===== src/rtl/black_bean_pkg.sv =====
// Shared definitions for the black_bean 8-bit accumulator-style CPU:
// datapath width, opcode encodings and FSM state codes.
package black_bean_pkg;

  localparam int DATA_WIDTH = 8;

  typedef enum logic [3:0] {
    OP_NOP  = 4'h0,
    OP_LDI  = 4'h1,
    OP_LD   = 4'h2,
    OP_ST   = 4'h3,
    OP_MOV  = 4'h4,
    OP_ADD  = 4'h5,
    OP_SUB  = 4'h6,
    OP_AND  = 4'h7,
    OP_OR   = 4'h8,
    OP_XOR  = 4'h9,
    OP_NOT  = 4'hA,
    OP_SHL  = 4'hB,
    OP_JMP  = 4'hC,
    OP_JZ   = 4'hD,
    OP_JC   = 4'hE,
    OP_HALT = 4'hF
  } opcode_t;

  typedef enum logic [1:0] {
    ST_FETCH = 2'd0,
    ST_EXEC  = 2'd1,
    ST_OPER  = 2'd2,
    ST_HALT  = 2'd3
  } state_t;

  // Opcodes that update Z and C.
  function automatic logic sets_flags(input opcode_t op);
    return (op >= OP_ADD) && (op <= OP_SHL);
  endfunction

endpackage


===== src/rtl/black_bean_alu.sv =====
// bb_alu: combinational ALU for black_bean.
//   op     : opcode (selects operation)
//   a      : R[rd] operand
//   b      : R[rs] operand
//   result : operation result
//   z      : result == 0
//   c      : carry-out (ADD), borrow (SUB), old bit 7 (SHL), else 0
module bb_alu
  import black_bean_pkg::*;
#(
  parameter int DATA_WIDTH = black_bean_pkg::DATA_WIDTH
) (
  input  opcode_t               op,
  input  logic [DATA_WIDTH-1:0] a,
  input  logic [DATA_WIDTH-1:0] b,
  output logic [DATA_WIDTH-1:0] result,
  output logic                  z,
  output logic                  c
);

  logic [DATA_WIDTH:0] wide;

  always_comb begin
    result = a;
    c      = 1'b0;
    wide   = '0;
    case (op)
      OP_MOV: result = b;
      OP_ADD: begin
        wide   = {1'b0, a} + {1'b0, b};
        result = wide[DATA_WIDTH-1:0];
        c      = wide[DATA_WIDTH];
      end
      OP_SUB: begin
        // The extra MSB of the difference is set exactly when a < b.
        wide   = {1'b0, a} - {1'b0, b};
        result = wide[DATA_WIDTH-1:0];
        c      = wide[DATA_WIDTH];
      end
      OP_AND: result = a & b;
      OP_OR:  result = a | b;
      OP_XOR: result = a ^ b;
      OP_NOT: result = ~a;
      OP_SHL: begin
        result = {a[DATA_WIDTH-2:0], 1'b0};
        c      = a[DATA_WIDTH-1];
      end
      default: result = a;
    endcase
    z = (result == '0);
  end

endmodule


===== src/rtl/black_bean.sv =====
// black_bean: multi-cycle 8-bit CPU (FETCH / EXEC / OPER / HALT).
//   clk, rst_n  : clock, asynchronous active-low reset
//   mem_r_data  : memory read data (combinational from address)
//   mem_r_addr  : read address
//   mem_r_en    : read strobe
//   mem_w_data  : write data
//   mem_w_addr  : write address
//   mem_w_en    : write strobe (never together with mem_r_en)
module black_bean #(
  parameter int DATA_WIDTH = black_bean_pkg::DATA_WIDTH
) (
  input  logic                  clk,
  input  logic                  rst_n,
  input  logic [DATA_WIDTH-1:0] mem_r_data,
  output logic [DATA_WIDTH-1:0] mem_r_addr,
  output logic                  mem_r_en,
  output logic [DATA_WIDTH-1:0] mem_w_data,
  output logic [DATA_WIDTH-1:0] mem_w_addr,
  output logic                  mem_w_en
);
  import black_bean_pkg::*;

  state_t                state, state_nx;
  logic [DATA_WIDTH-1:0] pc;
  logic [DATA_WIDTH-1:0] ir;
  logic [DATA_WIDTH-1:0] regs [4];
  logic                  flag_z, flag_c;

  opcode_t               op;
  logic [1:0]            rd, rs;
  logic [DATA_WIDTH-1:0] alu_result;
  logic                  alu_z, alu_c;

  assign op = opcode_t'(ir[7:4]);
  assign rd = ir[3:2];
  assign rs = ir[1:0];

  bb_alu #(.DATA_WIDTH(DATA_WIDTH)) u_alu (
    .op     (op),
    .a      (regs[rd]),
    .b      (regs[rs]),
    .result (alu_result),
    .z      (alu_z),
    .c      (alu_c)
  );

  // State register
  always_ff @(posedge clk or negedge rst_n) begin
    if (!rst_n) state <= ST_FETCH;
    else        state <= state_nx;
  end

  // Next-state logic
  always_comb begin
    state_nx = state;
    case (state)
      ST_FETCH: state_nx = ST_EXEC;
      ST_EXEC: begin
        case (op)
          OP_LDI, OP_JMP, OP_JZ, OP_JC: state_nx = ST_OPER;
          OP_HALT:                      state_nx = ST_HALT;
          default:                      state_nx = ST_FETCH;
        endcase
      end
      ST_OPER: state_nx = ST_FETCH;
      ST_HALT: state_nx = ST_HALT;
      default: state_nx = ST_FETCH;
    endcase
  end

  // Output logic. The reset state is FETCH, whose decode would raise the
  // read strobe, so outputs are additionally forced idle while rst_n is low.
  always_comb begin
    mem_r_en   = 1'b0;
    mem_r_addr = '0;
    mem_w_en   = 1'b0;
    mem_w_addr = '0;
    mem_w_data = '0;
    if (rst_n) begin
      case (state)
        ST_FETCH: begin
          mem_r_en   = 1'b1;
          mem_r_addr = pc;
        end
        ST_EXEC: begin
          if (op == OP_LD) begin
            mem_r_en   = 1'b1;
            mem_r_addr = regs[rs];
          end else if (op == OP_ST) begin
            mem_w_en   = 1'b1;
            mem_w_addr = regs[rd];
            mem_w_data = regs[rs];
          end
        end
        ST_OPER: begin
          mem_r_en   = 1'b1;
          mem_r_addr = pc;
        end
        default: ;
      endcase
    end
  end

  // Architectural state
  always_ff @(posedge clk or negedge rst_n) begin
    if (!rst_n) begin
      pc     <= '0;
      ir     <= '0;
      flag_z <= 1'b0;
      flag_c <= 1'b0;
      for (int unsigned i = 0; i < 4; i++) regs[i] <= '0;
    end else begin
      case (state)
        ST_FETCH: begin
          ir <= mem_r_data;
          pc <= pc + 1'b1;
        end
        ST_EXEC: begin
          case (op)
            OP_LD: regs[rd] <= mem_r_data;
            OP_MOV, OP_ADD, OP_SUB, OP_AND, OP_OR,
            OP_XOR, OP_NOT, OP_SHL: regs[rd] <= alu_result;
            default: ;
          endcase
          if (sets_flags(op)) begin
            flag_z <= alu_z;
            flag_c <= alu_c;
          end
        end
        ST_OPER: begin
          case (op)
            OP_LDI: begin
              regs[rd] <= mem_r_data;
              pc       <= pc + 1'b1;
            end
            OP_JMP: pc <= mem_r_data;
            OP_JZ:  pc <= flag_z ? mem_r_data : pc + 1'b1;
            OP_JC:  pc <= flag_c ? mem_r_data : pc + 1'b1;
            default: pc <= pc + 1'b1;
          endcase
        end
        default: ;
      endcase
    end
  end

endmodule


===== config.mk =====
export PLATFORM = asap7
export DESIGN_NAME = black_bean
export DESIGN_NICKNAME = d
export VERILOG_FILES = /design/src/rtl/black_bean_pkg.sv /design/src/rtl/black_bean_alu.sv /design/src/rtl/black_bean.sv
export SDC_FILE = /design/constraint.sdc
export NUM_CORES = 1
export LEC_CHECK = 0
export ABC_AREA = 1
export BUFFER_PORTS_ARGS = -buffer_cell BUFx2_ASAP7_75t_R
export CORE_ASPECT_RATIO = 1.25
export CORE_MARGIN = 1
export CORE_UTILIZATION = 45
export CORNER = BC
export DETAILED_ROUTE_END_ITERATION = 16
export PLACE_DENSITY = 0.73
export SYNTH_ARGS = -nofsm -noshare
export SYNTH_HDL_FRONTEND = slang
export SYNTH_SLANG_ARGS = --single-unit

===== constraint.sdc =====
# times in ps, capacitances in fF
create_clock -name clk -period 427 [get_ports clk]
set_clock_uncertainty 20 [all_clocks]
set_input_delay 64.05 -clock clk [delete_from_list [all_inputs] [get_ports clk]]
set_output_delay 64.05 -clock clk [all_outputs]
set_load 2 [all_outputs]

# Word-level counts from Yosys, hierarchy flattened
# Cells that the tools add are included.
# word_totals
inputBits	10
register_bits	52
elab_cells	93
# classes
reduce_logical	11
n_lt_le_gt_ge	5
add_sub_neg	3
n_bitwise	6
eq_ne	20
mux	39
# op_table
cell	count
8-bit two-way mux	17
32-bit one-hot mux with 2 select lines	2
32-bit bitwise mux	2
8-bit one-hot mux with 8 select lines	1
8-bit binary-select mux with 2-bit select	2
4-bit == test (second input constant)	8
32-bit two-way mux	1
8-bit one-hot mux with 2 select lines	2
8-bit one-hot mux with 3 select lines	1
8-bit demux with 2-bit select	1
4-bit by 3-bit == test with 1-bit output (second input constant)	4
8-bit by 8-bit adder with 9-bit output	1
8-bit by 8-bit subtractor with 9-bit output	1
8-bit by 1-bit adder with 8-bit output (second input constant)	1
8-bit bitwise AND	1
4-bit by 2-bit == test with 1-bit output (second input constant)	2
8-bit zero test	1
8-bit inverter	1
8-bit OR	1
2-bit one-hot mux with 4 select lines	1
8-bit OR reduction	1
8-bit XOR	1
3-bit >= comparator (second input constant)	2
1-bit two-way mux	6
other kinds (19)	23

# Depth between registers and ports, before layout
# Gate-level depths: netlist of run 1.
# logic_depth
ltp_word	9
depth_mapped	21

# By module
# From an unflattened synthesis of run 1, not the netlist that was laid out.
# hier_totals
hier_cells	713
hier_area_um2	83.237
# by_module_without_submodules
mod	n_inst	area_per_inst_um2	cells_each
black_bean	1	55.871	459
bb_alu	1	27.367	254

# Worst setup path before layout of run 1
# Ideal clock, no wire load.
# synth_path
path_type	register to register
startpoint	reg ir[2]
endpoint	reg flag_z
required_time_ps	392.0
arrival_time_ps	354.8
path_stages_with_launch	20
synth_period_minus_slack_ps	389.8
n_path_buf	1
path_slack_ps	37.2
path_cell_list	DFFASRHQNx1 -> INVx4 -> BUFx3 -> NOR2x1 -> OAI21x1 -> NAND2x1 -> FAx1 -> INVx1 -> FAx1 -> INVx1 -> AOI21x1 -> NOR2x1 -> OAI21x1 -> OAI21x1 -> XOR2x2 -> NAND2x1 -> NAND2x1 -> INVx1 -> NAND2x1 -> OAI21x1
# synth_via
elab_chain_cells	7
word_cells_on_any_way	12
classes_between	add/sub: 2; mux: 4; bitwise: 5; reduce/logical: 1
# synth_rtl
item	line_no	source
start, declared	black_bean.sv:25	logic [DATA_WIDTH-1:0] ir;
start signal, assigned	black_bean.sv:115	ir <= mem_r_data;
2-bit inverter with 3-bit output (implied by the code) *	black_bean.sv:40	.a (regs[rd]),
8-bit binary-select mux with 2-bit select *	black_bean.sv:40	
8-bit two-way mux (implied by the code) * (2 in a row)	black_bean.sv:40	
8-bit by 8-bit subtractor with 9-bit output, or another cell as far along	black_bean_alu.sv:36	wide = {1'b0, a} - {1'b0, b};
8-bit one-hot mux with 8 select lines *	black_bean_alu.sv:27	case (op)
8-bit zero test *	black_bean_alu.sv:50	z = (result == '0);
end signal, assigned	black_bean.sv:126	flag_z <= alu_z;
end, declared	black_bean.sv:27	logic flag_z, flag_c;
# Mark *: on every way between the ends. The rest lies on a longest branch, timed or not. The select of a mux whose other input is x is not followed.
# A chain may end at the register's enable or synchronous reset.

# Final worst setup path of run 1
# layout_path
startpoint	reg ir[2]
endpoint	out mem_w_addr[7]
# layout_via
elab_chain_cells	8
# layout_rtl
item	line_no	source
2-bit inverter with 3-bit output (implied by the code)	black_bean.sv:91	mem_w_addr = regs[rd];
8-bit binary-select mux with 2-bit select	black_bean.sv:91	
8-bit two-way mux (implied by the code) (2 in a row)	black_bean.sv:91	
8-bit two-way mux	black_bean.sv:89	end else if (op == OP_ST) begin
8-bit two-way mux	black_bean.sv:86	if (op == OP_LD) begin
8-bit two-way mux	black_bean.sv:80	case (state)
8-bit two-way mux	black_bean.sv:79	if (rst_n) begin
end, declared	black_bean.sv:18	output logic [DATA_WIDTH-1:0] mem_w_addr,
# Every way passes these cells. The select of a mux whose other input is x is not followed.

==> results of run 1 <==
-- state kept, by name (all words and copies together) (netlist names) --
signal	cells
regs	32
state	2
pc	8
flag_z	1
flag_c	1
ir	8
-- synth_stat cells, drive strengths merged (4+ instances only) --
cell         n  share of area (%)
AOI22       22                3.4
OA21        12                1.3
OA211       34                4.3
AND3         9               0.84
DFFASRHQN   52                 21
OAI21       68                8.5
BUF         34                4.0
AND2        46                4.4
NOR2       137                 14
AO21        46                4.3
OAI22        8                1.3
NAND2      114                 12
NAND3       11                1.9
AOI21       53                6.6
INV         99                5.0
AO32        11                1.4
XNOR2        4               0.70
AOI211      13                2.4
-- worst reg2reg max path, stage delays in order (launching register included) --
cell	delay, ps
DFFASRHQNx1	78
INVx4	34
NOR2x1	16
OAI21x1	11
NAND2x1	13
FAx1	26
INVx1	15
FAx1	22
INVx1	17
AOI21x1	13
NOR2x1	10
OAI21x1	16
OAI21x1	10
XOR2x2	21
NAND2x1	9
NAND2x1	21
INVx1	13
NAND2x1	9
OAI21x1	10
-- worst max path at each step --
stage	end	slack, ps	depth (start not counted)
2_1_floorplan	flag_z	37	19
3_3_place_gp	flag_z	42	19
3_5_place_dp	flag_z	39	19
4_1_cts	mem_w_addr[7]	29	9
5_1_grt	mem_w_addr[7]	15	9
6_report	mem_w_addr[7]	28	9
-- logic make-up after synthesis --
kind of cell             Yosys count  synth area share (%)
AND/OR/NAND/NOR                  324                  33.9
AO/OA/AOI/OAI                    271                  34.2
buffers and inverters            133                  9.07
flip-flops                        52                  21.1
XOR/XNOR                           6                  1.05
adder cells (fa/ha/maj)            3                 0.656
other                              1                0.0469
-- final cells by class --
class | instances | area, um^2
inverters | 99 | 4.71
tie cells | 52 | 2.27
fillers | 1105 | 103
flip-flops and latches | 52 | 19.7
repair buffers | 56 | 4.49
clock buffers | 8 | 1.15
well taps | 118 | 3.44
multi-input cells | 604 | 65.1
-- routing by layer --
layer  vias up  track usage, %  part of all wire, %
M5           0            1.84                  2.3
M2        3970            21.4                   34
M1        2740               -                    -
M3         375            24.1                   56
M6           0               0                    0
M7           -               0                    0
M4          44            1.33                  7.6
-- per-stage QoR --
| step | hold WS [ps] | cell area, um^2 | instances | util [%] | setup WS [ps] |
|---|---|---|---|---|---|
| after detailed placement | 20.0 | 99.6 | 980 | 48.9 | 38.6 |
| after floorplan | 18.3 | 95.5 | 841 | - | 37.2 |
| after global placement | 19.3 | 99.6 | 980 | 48.9 | 42.3 |
| after CTS | 1.06 | 101 | 988 | 49.4 | 28.7 |
| final | 11.8 | 101 | 989 | 49.5 | 27.7 |
| after global routing | 11.3 | 101 | 989 | 49.5 | 14.6 |
==> flow_metrics.tcl, run 1 <==
set metrics [dict create \
    cp_data_required_time_ps 343 \
    critical_path_class "register to output port" \
    routabilityCongestion 0.597 \
    seq_area_frac_synth_pct 21.1 \
    drtIter0Drc 188 \
    grt_pass1_vias 6484 \
    nets 883 \
    synth_cells 790 \
    io_pins 36 \
    die_y_um 18.1 \
    die_w_um 14.9 \
    yosysUniqueCellTypes 40 \
    startpoint "ir[2]" \
    worstSetupStartpointType "register" \
    r2r_cells 18 \
    grt_max_degree 44 \
    syn_area_per_cell_um2 0.118 \
    core_area_um2 204 \
    wl_m4_um 170 \
    clock_sink_count 52 \
    grt_remaining_overflow 0 \
    rr_endpoint "flag_z" \
    wl_per_cell_um 2.26 \
    wl_um 2240 \
    critPathMostFrequentCell "NOR2x1" \
    timing.rr.start "ir[2]" \
    clk_path_buf_depth 2 \
    path_cells "BUFx3 > BUFx6f > NOR2x1 > INVx2 > OAI22x1 > NOR2x1 > INVx1 > AND2x2 > BUFx2" \
    cts_max_level 2 \
    rsz0062_at_grt "false" \
    cts_setup_buffers 0 \
    hold_class "primary input to asynchronous set/reset pin" \
    portBuffers 35 \
    slowest_delay_ps 78 \
    cts.clk_slew.worst_paths_ps 22 \
    cp-end-kind "output port" \
    clock_latency_ps 45 \
    cts_tree "done" \
    setup_tns_ps 0 \
    vias 7129 \
    dr.pass1.iters 4 \
    cts_resized 0 \
    max_freq_mhz 2500 \
    maxCapViolCount 0 \
    worst_pin_slew_ps 108 \
    grtUsageTotal_pct 10.2 \
    critical-path-slowest-cell "DFFASRHQNx1" \
    routed_via_density 7.21 \
    ys_async_sr_fraction_pct 100 \
    drc 0 \
    max-slew-margin-rel_pct 66.1 \
    ant_nets 0 \
    final_cell_mix "NOR2x1, NAND2x1, INVx1, OAI21x1, AOI21x1" \
    worst-path-buf-inv 5 \
    r2r_setup_slack_ps 32 \
    start_util_pct 45.8 \
    final_common_cell "NOR2x1" \
    syn_area_um2 93.3 \
    cp_top_family "buffers and inverters" \
    hold_viol 0 \
    fp.dieArea_um2 269 \
    yosysWarnings 1 \
    n_antenna_cell 0 \
    cts_buffers 5 \
    hold_buffers 0 \
    finalCritPeriodShare_pct 93.5 \
    status "finished clean" \
    ys_ff_latch 52 \
    cp.arrival_ps 315 \
    wl_m3_um 1250 \
    drive_gt1_share_pct 25.8 \
    grt_pass1_wl_um 3480 \
    period_minus_slack_ps 399 \
    finalSetupViolations 0 \
    synthToLayoutAreaGrowth_pct 8.11 \
    drv_slew 0 \
    rows 59 \
    hpwl_um 1770 \
    root_buffer "BUFx4" \
    wl_m2_um 769 \
    worstPathMaxFanout 16 \
    synthFlopType "DFFASRHQNx1" \
]
Power of run 1 is not shown: default switching activity piles up to over one toggle a cycle in this logic, so the estimate is an artifact.
==> run 2, diff against run 1 <==
--- a/config.mk
+++ b/config.mk
@@ -15,4 +15,6 @@
 export PLACE_DENSITY = 0.73
 export SYNTH_ARGS = -nofsm -noshare
 export SYNTH_HDL_FRONTEND = slang
+export SYNTH_HIERARCHICAL = 1
+export SYNTH_MINIMUM_KEEP_SIZE = 0
 export SYNTH_SLANG_ARGS = --single-unit
==> flow_metrics.tcl, run 2 <==
set metrics [dict create \
    status "finished clean" \
    cp-end-kind "register" \
    clock_sink_count 52 \
    hold_class "primary input to asynchronous set/reset pin" \
    worstPathMaxFanout 19 \
    ys_ff_latch 52 \
    routabilityCongestion 0.572 \
    io_pins 36 \
    start_util_pct 45.5 \
    r2r_cells 15 \
    yosysUniqueCellTypes 39 \
    cts_setup_buffers 0 \
    synth_most_common_cell "NAND2x1" \
    ys_async_sr_fraction_pct 100 \
    rsz0062_at_grt "false" \
    yosysWarnings 33 \
    startpoint "ir[0]" \
    wl_um 1800 \
    hold_viol 0 \
    wl_m4_um 101 \
    cp_data_required_time_ps 439 \
    final_common_cell "NAND2x1" \
    clk_path_buf_depth 2 \
    n_antenna_cell 0 \
    core_area_um2 183 \
    grtUsageTotal_pct 9.11 \
    largest_register_ffs 32 \
    seq_area_frac_synth_pct 23.7 \
    largestRegisters "regs: 32 flops, ir: 8 flops, pc: 8 flops" \
    critPathMostFrequentCell "NAND2x1" \
    largest_register "regs" \
    fp.dieArea_um2 244 \
    root_buffer "BUFx4" \
    drive_gt1_share_pct 26.4 \
    worstSetupStartpointType "register" \
    grt_pass1_wl_um 2790 \
    critical-path-slowest-cell "DFFASRHQNx1" \
    cts_max_level 2 \
    cts_resized 0 \
    cts_buffers 5 \
    finalCritPeriodShare_pct 90.7 \
    synth_cells 713 \
    max-slew-margin-rel_pct 52.2 \
    critical_path_class "register to register" \
    hpwl_um 1420 \
    crit_cells 15 \
    syn_area_per_cell_um2 0.117 \
    synth_area_leaders "DFFASRHQNx1, NAND2x1, NOR2x1" \
    synthToLayoutAreaGrowth_pct 8.97 \
    synth_top_area_share_pct 23.7 \
    rows 56 \
    worst-path-buf-inv 3 \
    grt_remaining_overflow 0 \
    timing.rr.start "ir[0]" \
    cts.clk_slew.worst_paths_ps 23 \
    hold_buffers 1 \
    crit_end "regs[30]" \
    clock_latency_ps 45 \
    grt_max_degree 57 \
    nets 805 \
    vias 5931 \
    drv_slew 0 \
    routed.top_layer "M5" \
    max_freq_mhz 2580 \
    synthTopCellsByCount "NAND2x1, INVx1, NOR2x1, AND2x2, DFFASRHQNx1" \
    worst_pin_slew_ps 153 \
    cts_tree "done" \
    setup_tns_ps 0 \
    path_cells "BUFx3 > AO21x1 > OAI22x1 > XOR2x2 > NAND2x1 > AOI21x1 > AND2x2 > OAI21x1 > AOI21x1 > NOR2x2 > INVx1 > INVx1 > OAI21x1 > NAND2x1 > NAND2x1" \
    routed_via_density 6.55 \
    finalSetupViolations 0 \
    die_y_um 17.2 \
    maxCapViolCount 0 \
    wl_m2_um 632 \
    cp.arrival_ps 399 \
    r2r_setup_slack_ps 40 \
    syn_area_um2 83.2 \
    ant_nets 0 \
    grt_pass1_vias 5504 \
    die_w_um 14.2 \
    slowest_delay_ps 65 \
    yosys.area.top_type "DFFASRHQNx1" \
    synthFlopType "DFFASRHQNx1" \
    portBuffers 35 \
    dr.pass1.iters 4 \
    wl_per_cell_um 1.99 \
    drtIter0Drc 153 \
    drc 0 \
    final_cell_mix "NAND2x1, INVx1, NOR2x1, AND2x2" \
    cp_top_family "compound AO/OA/AOI/OAI gates" \
    rr_endpoint "regs[30]" \
    period_minus_slack_ps 387 \
    wl_m3_um 1010 \
]
run 2: cell count changes in the layout (fill, tap and decap cells not counted), sizes merged, moves of 11 or more:
cell and change:
NAND2 +50, NOR2 -45, OAI21 -40, OA211 -33
AOI21 -23, AND2 +16, AO22 +14, XOR2 +14
AOI211 -13, AO32 -11
run 2: logic make-up (layout without fill, tap and decap cells):
| kind of cell | after synthesis | count (layout) | synth area share [%] |
|---|---|---|---|
| buffers and inverters | 127 | 156 | 9.06 |
| AND/OR/NAND/NOR | 358 | 358 | 41.8 |
| adder cells (fa/ha/maj) | 5 | 5 | 1.05 |
| flip-flops | 52 | 52 | 23.7 |
| AO/OA/AOI/OAI | 151 | 151 | 20.7 |
| XOR/XNOR | 19 | 19 | 3.68 |
| other | 1 | 52 | 0.0525 |
run 2: final cells by class:
type	instances	area, um^2
Fill cell	1018	92.2
Multi-Input combinational cell	533	55.9
Sequential cell	52	19.7
Inverter	101	5.03
Timing Repair Buffer	47	3.59
Tap cell	112	3.27
Tie cell	52	2.27
Clock buffer	7	0.816
Clock inverter	1	0.0729
run 2: worst min-delay path by stage:
stage / to / slack [ps] / depth (start not counted)
after floorplan: flag_c / 27 / 0
after global placement: flag_c / 32 / 2
after detailed placement: flag_c / 32 / 2
after CTS: state[0] / 3 / 2
after global routing: flag_c / 3 / 2
final: flag_z / 3 / 2
run 2: metrics by stage:
| step | worst slack (ps) | util [%] | cell area, um^2 | instances | hold WS, ps |
|---|---|---|---|---|---|
| after global placement | 49.4 | 49.1 | 89.7 | 896 | 32.0 |
| after floorplan | 50.0 | - | 85.5 | 764 | 27.1 |
| after CTS | 43.7 | 49.6 | 90.7 | 905 | 3.01 |
| final | 39.5 | 49.6 | 90.7 | 905 | 3.28 |
| after global routing | 27.5 | 49.6 | 90.7 | 905 | 3.11 |
| after detailed placement | 48.0 | 49.1 | 89.7 | 896 | 32.4 |
run 2: per-layer routing:
layer  vias to the layer above  track usage [%]
M7                           -                0
M6                           0                0
M5                           0             2.50
M4                          43            0.831
M3                         264             21.1
M2                        3291             19.4
M1                        2333                -
Power of run 2 is left out for the same reason.
==> run 3, diff against run 2 <==
--- a/config.mk
+++ b/config.mk
@@ -7,6 +7,7 @@
 export LEC_CHECK = 0
 export ABC_AREA = 1
 export BUFFER_PORTS_ARGS = -buffer_cell BUFx2_ASAP7_75t_R
+export CAP_MARGIN = 20
 export CORE_ASPECT_RATIO = 1.25
 export CORE_MARGIN = 1
 export CORE_UTILIZATION = 45
==> constraint.sdc (replaced) <==
# times in ps, capacitances in fF
create_clock -name clk -period 470 [get_ports clk]
set_clock_uncertainty 20 [all_clocks]
set_input_delay 70.5 -clock clk [delete_from_list [all_inputs] [get_ports clk]]
set_output_delay 70.5 -clock clk [all_outputs]
set_load 2 [all_outputs]
==> flow_metrics.tcl, run 3 (synthesis gave the netlist of run 2 again) <==
set metrics [dict create \
    largest_register_ffs 32 \
    core_area_um2 183 \
    nFillCells 1032 \
    die_y_um 17.2 \
    cp_data_required_time_ps 483 \
    root_buffer "BUFx4" \
    multi_input_area_um2 55.9 \
    r2r_cells 19 \
    worst_pin_slew_ps 177 \
    register_area_um2 19.7 \
    io_pins 36 \
    drtIter0Drc 168 \
    synthToLayoutAreaGrowth_pct 8.16 \
    largestRegisters "regs: 32 flops, ir: 8 flops, pc: 8 flops" \
    worstSetupStartpointType "register" \
    finalCritPeriodShare_pct 88.2 \
    hold_buffers 0 \
    setup_slack_ps 55.6 \
    maxCapViolCount 0 \
    hold_viol 0 \
    wl_um 1730 \
    grtUsageTotal_pct 8.77 \
    finalSetupViolations 0 \
    cp.arrival_ps 427 \
    fp.dieArea_um2 244 \
    clock_sink_count 52 \
    hold_ws_ps 20.5 \
    grt_pass1_wl_um 2710 \
    dr.pass1.iters 4 \
    cts_buffers 5 \
    status "finished clean" \
    max-slew-margin-rel_pct 44.7 \
    critical_path_class "register to register" \
    clk_path_buf_depth 2 \
    final_cell_mix "NAND2x1, INVx1, NOR2x1, AND2x2" \
    rows 56 \
    cts_setup_buffers 0 \
    ant_nets 0 \
    grt_pass1_vias 5408 \
    drc 0 \
    final_common_cell "NAND2x1" \
    cts_max_level 2 \
    largest_register "regs" \
    die_w_um 14.2 \
    cts.clk_slew.worst_paths_ps 21 \
    drive_gt1_share_pct 25.6 \
    routabilityCongestion 0.595 \
    drv_slew 0 \
    grt_max_degree 62 \
    wl_per_cell_um 1.93 \
    nets 797 \
    grt_remaining_overflow 0 \
    hold_class "primary input to register" \
    portBuffers 35 \
    min_path_cells 2 \
    vias 5851 \
    n_antenna_cell 0 \
    cts_tree "done" \
    setup_tns_ps 0 \
    place_ws_ps 59.0 \
    routed_via_density 6.52 \
    cts_resized 0 \
    rsz0062_at_grt "false" \
    start_util_pct 45.5 \
    max_freq_mhz 2410 \
    period_minus_slack_ps 414 \
    cp-end-kind "register" \
    clock_latency_ps 45 \
    hpwl_um 1390 \
    worstPathMaxFanout 9 \
]
## run 3: metrics by stage
stage	util, %	cell area, um^2	std cells
after global routing	49.2	90.0	897
final	49.2	90.0	897
after CTS	49.2	90.0	897
after floorplan	-	85.5	764
after detailed placement	48.7	89.1	889
after global placement	48.7	89.1	889
## run 3: cell type report
class                   count  share of cell area [%]
tie cells                  52                    2.53
clock buffers               6                   0.826
inverters                 101                    5.59
multi-input cells         533                    62.1
repair buffers             39                    3.22
clock inverters             2                   0.178
flip-flops and latches     52                    21.9
well taps                 112                    3.63
## run 3: worst paths after layout
kind                             to  slack (ps)     startpoint
setup / recovery           regs[13]          56          ir[2]
hold / removal                ir[0]          20  mem_r_data[0]
setup reg to reg           regs[13]          56          ir[2]
hold reg to reg            regs[22]          33       regs[22]
max in group asynchronous   regs[7]         348          rst_n
min in group asynchronous    flag_c          26          rst_n
## run 3: metal layers
metal / vias to the layer above / GRT usage, % / wire length (um)
M1: 2317 / - / -
M2: 3222 / 19.3 / 625
M3: 271 / 20.0 / 954
M4: 41 / 0.631 / 100
M5: 0 / 2.17 / 54
M6: 0 / 0 / 0
M7: - / 0 / 0
## run 3: worst max-delay path, cell delays in order, from the launching register on
cell and delay [ps]:
DFFASRHQNx1 65, INVx1 18, NOR2x1 25, AO22x1 29, AO21x1 28, AND2x2 25
FAx1 16, INVx1 16, FAx1 26, INVx1 16, AND3x1 20, NOR3x1 11
OAI21x1 11, NAND2x2 11, NOR2x2 10, INVx1 7, INVx1 7, OAI21x1 20
NAND2x1 11, NAND2x1 9
Power of run 3 is left out for the same reason.
